<file path="config.mk">
export PLATFORM = asap7
export DESIGN_NAME = run_detect_moore
export DESIGN_NICKNAME = d
export VERILOG_FILES = /design/src/rtl/run_detect_pkg.sv /design/src/rtl/run_detect_moore_sat_counter.sv /design/src/rtl/run_detect_moore.sv
export SDC_FILE = /design/constraint.sdc
export NUM_CORES = 1
export LEC_CHECK = 0
export BUFFER_PORTS_ARGS = -buffer_cell BUFx4_ASAP7_75t_R
export CAP_MARGIN = 30
export CORE_MARGIN = 0.75
export CORE_UTILIZATION = 51
export CORNER = BC
export DETAILED_ROUTE_END_ITERATION = 16
export PLACE_DENSITY = 0.79
export SLEW_MARGIN = 15
export SYNTH_ARGS = -nofsm -noshare
export SYNTH_HDL_FRONTEND = slang
export SYNTH_SLANG_ARGS = --single-unit
export TNS_END_PERCENT = 10
</file>
<file path="constraint.sdc">
# times in ps, capacitances in fF
create_clock -name CK -period 210 [get_ports CK]
set_clock_uncertainty 20 [all_clocks]
set_input_delay 10.5 -clock CK [delete_from_list [all_inputs] [get_ports CK]]
set_output_delay 10.5 -clock CK [all_outputs]
set_load 0.5 [all_outputs]
</file>
<file path="src/rtl/run_detect_pkg.sv">
// Shared definitions for the run detector: detection mode encoding and
// the width of the run-count state / RUN output.
package run_detect_pkg;

    localparam int unsigned RUN_W = 4;

    typedef enum logic {
        OVERLAP    = 1'b0,
        NONOVERLAP = 1'b1
    } mode_e;

endpackage

</file>
<file path="src/rtl/run_detect_moore_sat_counter.sv">
// Saturating event counter with synchronous clear and asynchronous reset.
// Clear wins over a coincident increment; the count sticks at all-ones.
module sat_counter #(
    parameter int unsigned W = 8
) (
    input  logic         CK,
    input  logic         R,
    input  logic         inc,
    input  logic         clr,
    output logic [W-1:0] count_o
);

    logic [W-1:0] count_q;
    logic [W-1:0] count_d;

    // Next count: clear first, then saturating increment.
    always_comb begin
        count_d = count_q;
        if (clr) begin
            count_d = '0;
        end else if (inc && (count_q != '1)) begin
            count_d = count_q + W'(1);
        end
    end

    // Count register, asynchronously cleared by R.
    always_ff @(posedge CK or posedge R) begin
        if (R) begin
            count_q <= '0;
        end else begin
            count_q <= count_d;
        end
    end

    assign count_o = count_q;

endmodule

</file>
<file path="src/rtl/run_detect_moore.sv">
// Moore run detector: the state is the length of the current run of bits
// equal to POL, capped at RUN_LEN. OUT flags a complete run, HITS counts
// detections (saturating) and can be cleared independently of EN.
module run_detect_moore
    import run_detect_pkg::*;
#(
    parameter int unsigned RUN_LEN = 2,
    parameter int unsigned CNT_W   = 8
) (
    input  logic             CK,
    input  logic             R,
    input  logic             EN,
    input  logic             IN,
    input  logic             POL,
    input  logic             MODE,
    input  logic             CLR,
    output logic             OUT,
    output logic [RUN_W-1:0] RUN,
    output logic [CNT_W-1:0] HITS
);

    localparam logic [RUN_W-1:0] RUN_MAX = RUN_W'(RUN_LEN);

    logic [RUN_W-1:0] cnt_q;
    logic [RUN_W-1:0] cnt_d;
    logic             det;
    mode_e            mode_s;

    assign mode_s = mode_e'(MODE);

    // Next run count and detection strobe; out-of-range counts fall back to 0
    // on any edge so a corrupted state cannot persist while EN is low.
    always_comb begin
        cnt_d = cnt_q;
        det   = 1'b0;
        if (cnt_q > RUN_MAX) begin
            cnt_d = '0;
        end else if (EN) begin
            if (IN != POL) begin
                cnt_d = '0;
            end else if (cnt_q < RUN_MAX) begin
                cnt_d = cnt_q + RUN_W'(1);
            end else if (mode_s == OVERLAP) begin
                cnt_d = RUN_MAX;
            end else begin
                cnt_d = RUN_W'(1);
            end
            det = (cnt_d == RUN_MAX);
        end
    end

    // Run-count state register.
    always_ff @(posedge CK or posedge R) begin
        if (R) begin
            cnt_q <= '0;
        end else begin
            cnt_q <= cnt_d;
        end
    end

    // Moore outputs decoded from state only.
    always_comb begin
        OUT = (cnt_q == RUN_MAX);
        RUN = cnt_q;
    end

    sat_counter #(
        .W(CNT_W)
    ) u_hits (
        .CK     (CK),
        .R      (R),
        .inc    (det),
        .clr    (CLR),
        .count_o(HITS)
    );

endmodule

</file>
Yosys cells after proc, flatten, opt, wreduce, memory -nomap -nowiden
Index checks and enable logic that the tools add are counted.
{"block": "totals", "regBits": 12, "latch_bits": 0, "ramBits": 0, "romBits": 0, "input_bits": 7, "output_inout_bits": 13, "wordCells": 24, "n_memories": 0}
{"block": "classes", "add_sub_neg": 2, "mul": 0, "n_div": 0, "n_lt_le_gt_ge": 2, "n_eq_ne": 4, "shift": 0, "mux": 11, "bitwise_logic": 0, "n_reduce_logical": 3}
{"operator": "two-way mux 4 bit", "n": 6}
{"operator": "two-way mux 8 bit", "n": 2}
{"operator": "adder 8 x 1 -> 8 bit (second input constant)", "n": 1}
{"operator": "equality test 4 x 2 -> 1 bit (second input constant)", "n": 2}
{"operator": "!= test 8 bit (second input constant)", "n": 1}
{"operator": "adder 4 x 1 -> 4 bit (second input constant)", "n": 1}
{"operator": "> comparator 4 x 2 -> 1 bit (second input constant)", "n": 1}
{"operator": "less-than comparator 4 x 2 -> 1 bit (second input constant)", "n": 1}
{"operator": "nonzero test 2 bit", "n": 2}
{"operator": "two-way mux 1 bit", "n": 2}
{"operator": "two-way mux 2 bit", "n": 1}
{"operator": "logical AND 1 bit", "n": 1}
{"operator": "!= test 1 bit", "n": 1}

Longest topological paths before layout
Gate-level depths: netlist (run 1).
{"block": "depth", "ltp_word": 11, "depth_mapped": 6, "depth_no_buf": 5}

By module
From an unflattened synthesis (run 1), not the netlist that was laid out.
{"block": "unflattened", "hier_cells": 67, "area_unflattened_um2": 8.777}
{"mod": "sat_counter", "instances": 1, "cells_per_inst": 46, "area_per_inst_um2": 6.255, "seq_area_each_um2": 3.033}
{"mod": "run_detect_moore", "instances": 1, "cells_per_inst": 21, "area_per_inst_um2": 2.522, "seq_area_each_um2": 0.758}

Worst setup path before layout (run 1)
OpenSTA, ideal clock, no wires.
{"block": "synth_path", "path_type": "flip-flop to flip-flop", "start": "register cnt_q[1], in the netlist RUN[1]", "end": "register u_hits.count_q[6], in the netlist u_hits.count_o[6]", "setup_ps": 5.9, "arrival_ps": 168.6, "required_time_ps": 184.1, "setup_slack_ps": 15.5, "stages_incl_launch_ff": 7, "path_buffers": 1, "synth_period_minus_slack_ps": 194.5, "cell_sequence": "DFFASRHQNx1 > OR2x2 > OR2x6 > AO21x1 > BUFx4f > OR3x1 > OA211x2"}
{"block": "synth_via", "elab_chain_cells": 10, "word_cells_on_any_way": 12, "classes_between": "1 x add/sub; 2 x order compare; 1 x eq/ne; 6 x mux; 2 x reduce/logical"}
{"item": "start, declared", "line_no": "run_detect_moore.sv:24", "source": "logic [RUN_W-1:0] cnt_q;"}
{"item": "start signal, assigned", "line_no": "run_detect_moore.sv:57", "source": "cnt_q <= cnt_d;"}
{"item": "adder 4 x 1 -> 4 bit or less-than comparator 4 x 2 -> 1 bit (tied branches)", "line_no": "run_detect_moore.sv:42, run_detect_moore.sv:41"}
{"item": "two-way mux 4 bit", "line_no": "run_detect_moore.sv:41", "source": "end else if (cnt_q < RUN_MAX) begin"}
{"item": "two-way mux 4 bit", "line_no": "run_detect_moore.sv:39", "source": "if (IN != POL) begin"}
{"item": "two-way mux 4 bit", "line_no": "run_detect_moore.sv:38", "source": "end else if (EN) begin"}
{"item": "two-way mux 4 bit", "line_no": "run_detect_moore.sv:36", "source": "if (cnt_q > RUN_MAX) begin"}
{"item": "equality test 4 x 2 -> 1 bit", "line_no": "run_detect_moore.sv:48", "source": "det = (cnt_d == RUN_MAX);"}
{"item": "two-way mux 1 bit", "line_no": "run_detect_moore.sv:38"}
{"item": "two-way mux 1 bit (*)", "line_no": "run_detect_moore.sv:36"}
{"item": "logical AND 1 bit (*)", "line_no": "run_detect_moore_sat_counter.sv:21", "source": "end else if (inc && (count_q != '1)) begin"}
{"item": "nonzero test 2 bit (no line) (*)"}
{"item": "end signal, assigned", "line_no": "run_detect_moore_sat_counter.sv:31", "source": "count_q <= count_d;"}
{"item": "end, declared", "line_no": "run_detect_moore_sat_counter.sv:13", "source": "logic [W-1:0] count_q;"}
Mark *: on every way between the ends. The rest lies on a longest branch, timed or not. The select of a mux whose other input is x is not followed.
A chain may end at the register's enable or synchronous reset.

Worst setup path in the final report (run 1)
{"block": "layout_path", "start": "register u_hits.count_q[0], in the netlist u_hits.count_o[0]", "end": "register u_hits.count_q[7], in the netlist u_hits.count_o[7]"}
{"block": "layout_via", "elab_chain_cells": 3, "word_cells_on_any_way": 6, "classes_between": "1 x add/sub; 1 x eq/ne; 2 x mux; 2 x reduce/logical"}
{"item": "adder 8 x 1 -> 8 bit or != test 8 bit (tied branches)", "line_no": "run_detect_moore_sat_counter.sv:22, run_detect_moore_sat_counter.sv:21"}
{"item": "two-way mux 8 bit or logical AND 1 bit (tied branches)", "line_no": "run_detect_moore_sat_counter.sv:21"}
{"item": "two-way mux 8 bit or nonzero test 2 bit (tied branches)"}
Several ways; a longest one is shown, not always the timed one. The select of a mux whose other input is x is not followed.

==> summary.md, run 1 <==
| Metric | Value |
|---|---|
| Status | completed |
| Die area | approximately 33 um^2 |
| Worst path arrival time | about 200 ps |
| P_sw | approximately 52 uW |
| Crit share post-route | 95.3% |
| Synth cell count leaders | INVx1, DFFASRHQNx1, OR3x1 |
| Top_reg_cell synth | DFFASRHQNx1 |
| Drt pass-1 iters | 2 |
| Pwr/cell area | roughly 12000 nW/um^2 |
| Share of the synthesized area in the top cell type | 41.2% |
| P_leak | between 7 and 8 nW |
| Initial Util | about 54% |
| # IOs | 20 |
| Iteration-0 DRC Markers | 16 |
| CP max stage cell | DFFASRHQNx1 |
| FMAX | 5.00 GHz |
| CP most frequent cell | OR3x1 |
| WL/cell | roughly 1.3 um |
| Final Cell Area | approximately 13 um^2 |
| Fraction of registers with async set/reset | 100% |
| Finished Core Util | around 78% |
| Slew HR | around four fifths |
| RSZ-0062 raised after global routing | false |
| Minimum clock period | around 200 ps |
| Adder-Cell Fraction of Synth Area | 0% |
| XOR/XNOR Fraction of Synth Area | under 10% |
| Worst-Skew Late Latency | 29 ps |
| Ant. Diodes | 0 |
| TritonCTS Buffers | 3 |
| Row cnt | 15 |
| Area taken by multi-input logic gates | 4.37 um^2 |
| Count leader, synth | INVx1 |
| RePlAce Congestion | about 0.51 |
| Routed Antenna Nets | 0 |
| Htree depth | 1 |
| Top post-synthesis cells by area | DFFASRHQNx1, INVx1, OR3x1 |
| Max-cap violations | 0 |
| Grt ovf | 0 |
| Post-synthesis instance total | between 60 and 70 |
| FF+latch count, synth | 10 |
| Synth unique cells | 26 |
| Postcts setup bufs | 0 |
| Crit-path cells | OR4x1, OR3x1, OR3x1, AOI21x1, BUFx2 |
| DP Area | ~12 um^2 |
| Post-synth top area cell | DFFASRHQNx1 |
| Setup CP Type | flip-flop to flip-flop |
| First-pass GRT wire length | 304 um |
| Crit path max fanout | 4 |
| Hold WS | roughly 1.5 ps |
| Fin. max-slew vios | 0 |
| Final setup violation count | 0 |
| Largest net degree at the start of global routing | 11 |
| Mapped cell area | roughly 9.2 um^2 |
| Clock root buffer | BUFx2 |
| Switching Fraction | between 30% and 40% |
| CP Capture Type | flip-flop |
| Final hold violation count | 0 |
| Via count | 724 |
| CTS tree | done |
| # port buffers | 17 |
| Slew @ Worst Pin | 63.4 ps |
| Number of fill cells | 94 |
| DP Cell Count | roughly 130 |
| Die W | 5.75 um |
| DPL Wire Length | about 130 um |
| CTS Buffer Depth | 2 |
| Simple-Gate Fraction of Synth Area | approximately 23% |
| Main combinational cell family by area after synthesis | simple AND/OR/NAND/NOR gates |
| Sequential power share | 30.8% |
| Pint | 110 uW |
| Final TNS setup | 0 ps |
| Clock sinks | 10 |
| Power Total | about 160 uW |
| Post-synthesis compound-gate area fraction | between 20% and 30% |
| Sequential area share after synthesis | about two fifths |
| FF+latch area | between 3 and 4 um^2 |
| Max VDD drop | between 3 and 4 mV |
| Share of post-route cells with drive strength above 1 | 43.0% |
| Combinational group share of total power | roughly 28% |
| WP data required | 208 ps |
| Drt total wl | 176 um |
| Worst-path clk slew | 15 ps |
| Ys Warns | 1 |
| Die span in y | ~5.7 um |
| Post-layout nets | around 120 |
| Layout overhead on the synthesized area | 44.1% |
| Nature of the critical path startpoint | flip-flop |
| Clock share of power | slightly above 40% |
| Worst Hold Class | input port to flip-flop |
| Syn avg cell area | between 0.1 and 0.15 um^2 |
| Finished Layout Cells | ~140 |
| Gr usage total | 7.22% |
| Core area | roughly 17 um^2 |
| Vias in the first global route | between 700 and 800 |
| CP max stage delay | between 50 and 60 ps |
| Worst setup margin | a little under 10 ps |
| Worst slack at placement | 14.4 ps |
| Vias per cell | 5.28 |
| Drc violations | 0 |
[cells in the final DEF (no fill, tap or decap)]
master       instances
DFFASRHQNx1         10
AO21x1               2
OR2x2                1
TIEHIx1             10
AND3x1               3
NOR2x1               2
AOI21x1              2
OR4x1                3
BUFx2               11
BUFx3                5
TIELOx1              2
BUFx4               17
INVx1               11
INVx2                1
BUFx8                1
AOI211x1             2
AND2x2               2
OA211x2              2
OR2x6                1
AO21x2               1
OAI21x1              3
NOR3x1               1
NAND2x1              4
OR3x1                5
OAI22x1              1
XNOR2x2              2
OA21x2               1
AO211x2              1
[per-layer routing]
| layer | GRT usage (%) | up-vias | wire length (um) |
|---|---|---|---|
| M4 | 1.40 | 14 | 9 |
| M6 | 0 | 0 | 0 |
| M3 | 15.6 | 34 | 95 |
| M5 | 4.38 | 0 | 9 |
| M7 | 0 | - | 0 |
| M2 | 13.7 | 390 | 61 |
| M1 | - | 286 | - |
[critical path: cells and delay by family (launching register included)]
kind,cells,cell delay (ps)
AOI/OAI and AO/OA,1,9
buffers and inverters,1,14
DFF,1,50
and+or+nand+nor,3,94
[state kept, by name (all words and copies together), names as in the netlist]
register / cells
u_hits.count_o: 8
RUN: 2
[final timing paths]
kind                                         from                 to  slack [ps]  cells past startpoint
worst max-delay path            u_hits.count_o[0]  u_hits.count_o[7]          10                      5
worst min-delay path                          CLR  u_hits.count_o[3]           2                      4
worst max register to register  u_hits.count_o[0]  u_hits.count_o[7]          10                      5
worst min register to register  u_hits.count_o[7]  u_hits.count_o[7]          35                      2
max in group asynchronous                       R  u_hits.count_o[2]         155                      4
min in group asynchronous                       R  u_hits.count_o[4]           2                      4
[power groups by stage]
stage / combinational (mW) / sequential, mW / clock, mW
after floorplan: 0.0268 / 0.0510 / 0
after global placement: 0.0410 / 0.0506 / 0
after CTS: 0.0456 / 0.0496 / 0.0665
after global routing: 0.0482 / 0.0499 / 0.0693
after detailed placement: 0.0413 / 0.0508 / 0
final: 0.0457 / 0.0497 / 0.0661
[area by class of cell]
cell class                 instances  area share, %
clock buffer                       4           2.97
inverter                          12           4.07
tap                               30           6.60
multi-input combinational         39           33.0
timing repair buffer              30           20.8
tie                               12           3.96
sequential                        10           28.6
[logic make-up after synthesis]
logic type	Yosys count
AO/OA/AOI/OAI	15
XOR/XNOR	2
buffers and inverters	17
flip-flops	10
other	2
AND/OR/NAND/NOR	22
[what timing repair did]
item / 4_1_cts / 5_1_grt
hold endpoints to repair: 18 / 0
endpoints found under the setup margin: 0 / 1
gates resized for setup: 0 / 1
hold buffers: 8 / 0
No activity file was read; power rests on OpenSTA's default activity.
==> run 2, diff against run 1 <==
- CORE_UTILIZATION: 51 -> 55
- PLACE_DENSITY: 0.79 -> 0.84
- clock period: 210 -> 250 ps (I/O delays scaled with it)
==> summary.md, run 2 (synthesized netlist as in run 1, its figures left out) <==
| Metric | Value |
|---|---|
| Core area | 15.3 um^2 (-10%) |
| Worst slack at placement | 46.1 ps (+31.7 ps) |
| Die area | 31.2 um^2 (-5.4%) |
| Minimum clock period | 215 ps (+14.9 ps) |
| Die span in y | 5.59 um (-2.7%) |
| CP max stage cell | DFFASRHQNx1 |
| Worst Hold Class | input port to flip-flop |
| Crit-path cells | OR4x1, OR3x1, OR3x1, AOI21x1, BUFx2 |
| Slew @ Worst Pin | 62.1 ps (-1.25 ps) |
| Postcts setup bufs | 0 (unchanged) |
| CTS Hold Bufs | 8 (unchanged) |
| Htree depth | 1 (unchanged) |
| Max FFs per register | 8 (unchanged) |
| Final hold violation count | 0 (unchanged) |
| Grt ovf | 0 (unchanged) |
| CTS tree | done |
| Worst r2r path cells | 5 (unchanged) |
| Post-layout nets | 110 (-4.3%) |
| P_leak | 6.39 nW (-11%) |
| Crit share post-route | 86.0% (-9.3 points) |
| Final Cell Area | 12.7 um^2 (-3.9%) |
| Max-cap violations | 0 (unchanged) |
| Setup CP Type | flip-flop to flip-flop |
| CP max stage delay | 52 ps (+2 ps) |
| Drt pass-1 iters | 2 (unchanged) |
| Initial Util | 60.1% (+6.2 points) |
| # IOs | 20 (unchanged) |
| Drt total wl | 158 um (-10%) |
| CP endpoint | u_hits.count_o[7] |
| CP most frequent cell | OR3x1 |
| Worst r2r src | u_hits.count_o[2] |
| Final setup violation count | 0 (unchanged) |
| Gr usage total | 7.07% (-0.15 points) |
| Layout overhead on the synthesized area | 38.5% |
| DP Area | 11.8 um^2 (-4.0%) |
| Worst setup margin | 34.9 ps (+25.1 ps) |
| Worst-Skew Late Latency | 29 ps (about the same) |
| Worst path arrival time | 212 ps (+14 ps) |
| Number of fill cells | 62 (-34%) |
| Row cnt | 14 (-1) |
| Crit path max fanout | 6 (+2) |
| DPL Wire Length | 126 um (-6.5%) |
| Delay-heaviest family, CP | simple AND/OR/NAND/NOR gates |
| FMAX | 4.65 GHz (-6.9%) |
| Fin. max-slew vios | 0 (unchanged) |
| Hold depth | 4 (unchanged) |
| Slew HR | 80.6% (+0.39 points) |
| Crit path from | u_hits.count_o[2] |
| Clock sinks | 10 (unchanged) |
| Iteration-0 DRC Markers | 1 (-15) |
| Pwr/cell area | 10500 nW/um^2 (-14%) |
| WL/cell | 1.22 um (-5.4%) |
| Clock root buffer | BUFx2 |
| Final TNS setup | 0 ps (unchanged) |
| Drc violations | 0 (unchanged) |
| WP data required | 247 ps (+39 ps) |
| CP Capture Type | flip-flop |
| Share of post-route cells with drive strength above 1 | 39.2% (-3.8 points) |
| Post-CTS Resized | 0 (unchanged) |
| R2R Setup Slk | 35 ps (+25 ps) |
| Finished Core Util | 83.2% (+5.5 points) |
| Status | completed |
| Most frequent cells in the layout | BUFx4, INVx1, BUFx2 |
| Vias in the first global route | 691 (-3.9%) |
| Hold WS | 2.23 ps (+0.705 ps) |
| RSZ-0062 raised after global routing | false |
| Nature of the critical path startpoint | flip-flop |
| RePlAce Congestion | 0.503 (-2.1%) |
| Max VDD drop | 3.23 mV (-19%) |
| Largest net degree at the start of global routing | 11 (unchanged) |
| R2R Path End | u_hits.count_o[7] |
| Routed Antenna Nets | 0 (unchanged) |
| Ant. Diodes | 0 (unchanged) |
| Vias per cell | 5.65 (+7.0%) |
| Worst path depth | 5 (unchanged) |
| Commonest non-fill, non-tap cell in the layout | BUFx4 |
| CTS Buffer Depth | 2 (unchanged) |
| TritonCTS Buffers | 3 (unchanged) |
| Worst-path clk slew | 15 ps (about the same) |
| # port buffers | 17 (unchanged) |
| First-pass GRT wire length | 261 um (-14%) |
| Via count | 735 (+1.5%) |
| Crit path buffers/inverters | 1 (unchanged) |
| Die W | 5.59 um (-2.7%) |
==> run 2: cell type report <==
| class | instances | area, um^2 | share of cell area [%] |
|---|---|---|---|
| clock buffers | 4 | 0.394 | 3.09 |
| repair buffers | 25 | 2.32 | 18.2 |
| inverters | 12 | 0.539 | 4.23 |
| multi-input cells | 39 | 4.36 | 34.2 |
| flip-flops and latches | 10 | 3.79 | 29.7 |
| tie cells | 12 | 0.525 | 4.12 |
| well taps | 28 | 0.816 | 6.41 |
==> run 2: report_power, final <==
part	internal, mW	leakage, nW	switching, mW	total (mW)
registers	0.0390	1.01	0.00325	0.0422
clock network	0.0339	0.283	0.0221	0.0560
logic	0.0179	5.10	0.0179	0.0358
total	0.0909	6.39	0.0432	0.134
==> run 2: layer usage <==
layer  up-vias  share of wire, %  global-route usage [%]  wire, um
M1         276                 -                       -         -
M2         395                32                    13.2        51
M3          51                51                    14.2        80
M4          13                11                    3.71        17
M5           0               5.7                    3.72         9
M6           0                 0                       0         0
M7           -                 0                       0         0
==> run 2: metrics by stage <==
step / total power [mW] / cells
after global routing: 0.138 / 130
after floorplan: 0.0654 / 78
after CTS: 0.134 / 130
final: 0.134 / 130
after global placement: 0.0757 / 118
after detailed placement: 0.0757 / 118
==> run 2: worst min path at each step <==
| stage | slack (ps) | to | start |
|---|---|---|---|
| after floorplan | -13 | u_hits.count_o[7] | CLR |
| after global placement | 6 | u_hits.count_o[7] | CLR |
| after detailed placement | 6 | RUN[0] | EN |
| after CTS | 2 | u_hits.count_o[1] | CLR |
| after global routing | 2 | u_hits.count_o[3] | CLR |
| final | 2 | u_hits.count_o[1] | CLR |
==> run 2: tightest hold or removal path, cell delays in order <==
cell    delay [ps]
BUFx2           10
BUFx4           17
INVx1           11
AND3x1          14
==> run 3, diff against run 2 <==
--- a/config.mk
+++ b/config.mk
@@ -10,6 +10,7 @@
 export CORE_MARGIN = 0.75
-export CORE_UTILIZATION = 55
+export CORE_UTILIZATION = 46
 export CORNER = BC
 export DETAILED_ROUTE_END_ITERATION = 16
-export PLACE_DENSITY = 0.84
+export GPL_ROUTABILITY_DRIVEN = 0
+export PLACE_DENSITY = 0.75
 export SLEW_MARGIN = 15
==> constraint.sdc (replaced) <==
# times in ps, capacitances in fF
create_clock -name CK -period 190 [get_ports CK]
set_clock_uncertainty 20 [all_clocks]
set_input_delay 9.5 -clock CK [delete_from_list [all_inputs] [get_ports CK]]
set_output_delay 9.5 -clock CK [all_outputs]
set_load 1 [all_outputs]
==> summary.md, run 3 (synthesized netlist as in run 1, its figures left out) <==
| Metric | Value |
|---|---|
| Die area | 35.7 um^2 (+14%) |
| Via count | 761 (+3.5%) |
| CP max stage cell | DFFASRHQNx1 |
| Worst setup margin | 4.94 ps (-30.0 ps) |
| Crit share post-route | 97.4% (+11 points) |
| Iteration-0 DRC Markers | 14 (+13) |
| P_sw | 57.3 uW (+33%) |
| Ant. Diodes | 0 (unchanged) |
| Worst-Skew Late Latency | 28 ps (about the same) |
| Sequential power share | 33.0% (+1.5 points) |
| Initial Util | 48.1% (-12 points) |
| DP Area | 13.2 um^2 (+12%) |
| Number of fill cells | 114 (+84%) |
| Hold WS | 2.73 ps (+0.498 ps) |
| Pint | 106 uW (+17%) |
| Fin. max-slew vios | 0 (unchanged) |
| M2 usage | 13.6% (+0.48 points) |
| Minimum clock period | 185 ps (-30.0 ps) |
| Final hold violation count | 0 (unchanged) |
| CTS Buffer Depth | 2 (unchanged) |
| Worst slack at placement | 2.48 ps (-43.6 ps) |
| Drt total wl | 168 um (+6.3%) |
| Layout overhead on the synthesized area | 52.3% |
| Final setup violation count | 0 (unchanged) |
| WL/cell | 1.14 um (-6.6%) |
| Drt pass-1 iters | 2 (unchanged) |
| Slew @ Worst Pin | 63.0 ps (+0.901 ps) |
| Status | completed |
| TritonCTS Buffers | 3 (unchanged) |
| Grt ovf | 0 (unchanged) |
| Largest net degree at the start of global routing | 11 (unchanged) |
| Post-layout nets | 125 (+14%) |
| Die W | 5.97 um (+6.9%) |
| Worst Hold Class | input port to asynchronous set/reset pin |
| Grt M3 use | 12.7% (-1.5 points) |
| Worst r2r path cells | 5 (unchanged) |
| Max VDD drop | 4.25 mV (+32%) |
| Htree depth | 1 (unchanged) |
| Slew HR | 80.3% (-0.28 points) |
| Most frequent cells in the layout | BUFx4, BUFx3, INVx1, BUFx2 |
| CP max stage delay | 44 ps (-8 ps) |
| Crit-path cells | OR4x1, OAI21x1, AO211x2, OR3x1, AND3x1 |
| Delay-heaviest family, CP | simple AND/OR/NAND/NOR gates |
| Clock share of power | 28.6% (-13 points) |
| Crit path max fanout | 4 (-2) |
| Nature of the critical path startpoint | flip-flop |
| Setup CP Type | flip-flop to flip-flop |
| Row cnt | 16 (+2) |
| Switching Fraction | 35.0% (+2.8 points) |
| Routed Antenna Nets | 0 (unchanged) |
| Max-cap violations | 0 (unchanged) |
| Final Cell Area | 14.0 um^2 (+10%) |
| Die span in y | 5.97 um (+6.9%) |
| Postcts setup bufs | 0 (unchanged) |
| Worst-path clk slew | 14 ps (-2 ps) |
| DPL Wire Length | 133 um (+5.6%) |
| Finished Layout Cells | 148 (+14%) |
| # port buffers | 17 (unchanged) |
| Drc violations | 0 (unchanged) |
| # IOs | 20 (unchanged) |
| Gr busiest metal | M2 |
| Vias per cell | 5.14 (-9.1%) |
| M4 GRT Util | 1.23% (-2.5 points) |
| RSZ-0062 raised after global routing | false |
| Worst path arrival time | 181 ps (-30 ps) |
| WP data required | 186 ps (-60 ps) |
| Pwr/cell area | 11700 nW/um^2 (+11%) |
| Clock sinks | 10 (unchanged) |
| Combinational group share of total power | 38.4% (+12 points) |
| Final TNS setup | 0 ps (unchanged) |
| Worst path depth | 5 (unchanged) |
| CP Capture Type | flip-flop |
| First-pass GRT wire length | 293 um (+12%) |
| CTS tree | done |
| Core area | 19.1 um^2 (+25%) |
| Max FFs per register | 8 (unchanged) |
| Gr usage total | 6.67% (-0.40 points) |
| P_leak | 8.32 nW (+30%) |
| DP Cell Count | 137 (+16%) |
| FMAX | 5.40 GHz (+16%) |
| Commonest non-fill, non-tap cell in the layout | BUFx4 |
| Share of post-route cells with drive strength above 1 | 47.4% (+8.2 points) |
| Vias in the first global route | 760 (+10%) |
| Crit path buffers/inverters | 0 (-1) |
| Clock root buffer | BUFx2 |
run 3: cell count changes in the layout (fill, tap and decap cells not counted), sizes merged:
cell	delta
BUF	+14
run 3: repair_timing:
action	in CTS	in global routing
hold endpoints to repair	18	0
resized for setup	0	1
setup endpoints to repair	0	2
hold buffers	8	0
run 3: per-stage QoR:
stage | total power [mW] | utilization (%)
6_report | 0.164 | 73.2
5_1_grt | 0.169 | 73.2
4_1_cts | 0.164 | 73.2
3_5_place_dp | 0.113 | 69.0
3_3_place_gp | 0.112 | 69.0
2_1_floorplan | 0.0875 | -
run 3: worst register-to-register path: stages (launching register included):
cell and delay, ps:
DFFASRHQNx1 44, OR4x1 39, OAI21x1 18, AO211x2 23, OR3x1 13, AND3x1 17
run 3: cell type report:
class	count	area, um^2	area share (%)
tie cells	12	0.525	3.75
flip-flops and latches	10	3.79	27.1
clock buffers	3	0.219	1.56
well taps	32	0.933	6.66
repair buffers	40	3.63	25.9
multi-input cells	39	4.37	31.2
inverters	12	0.539	3.85
run 3: layer usage:
metal	part of all wire, %	wire length [um]	vias up
M7	0	0	-
M6	0	0	0
M5	8.3	14	0
M4	4.8	8	15
M3	49	83	33
M2	37	62	408
M1	-	-	305
run 3: worst paths after layout:
| kind | end | slack (ps) | start |
|---|---|---|---|
| max in group asynchronous | u_hits.count_o[2] | 135 | R |
| worst max-delay path | u_hits.count_o[3] | 5 | u_hits.count_o[1] |
| worst min-delay path | u_hits.count_o[5] | 3 | R |
| worst max register to register | u_hits.count_o[3] | 5 | u_hits.count_o[1] |
| worst min register to register | u_hits.count_o[7] | 30 | u_hits.count_o[7] |
| min in group CK | u_hits.count_o[7] | 7 | CLR |
run 3: power groups by stage:
stage	Clock [mW]	Combinational, mW	Sequential [mW]
finish	0.0469	0.0628	0.0539
global route	0.0494	0.0661	0.0540
CTS	0.0472	0.0626	0.0539
detailed placement	0	0.0575	0.0551
global placement	0	0.0573	0.0549
floorplan	0	0.0311	0.0564
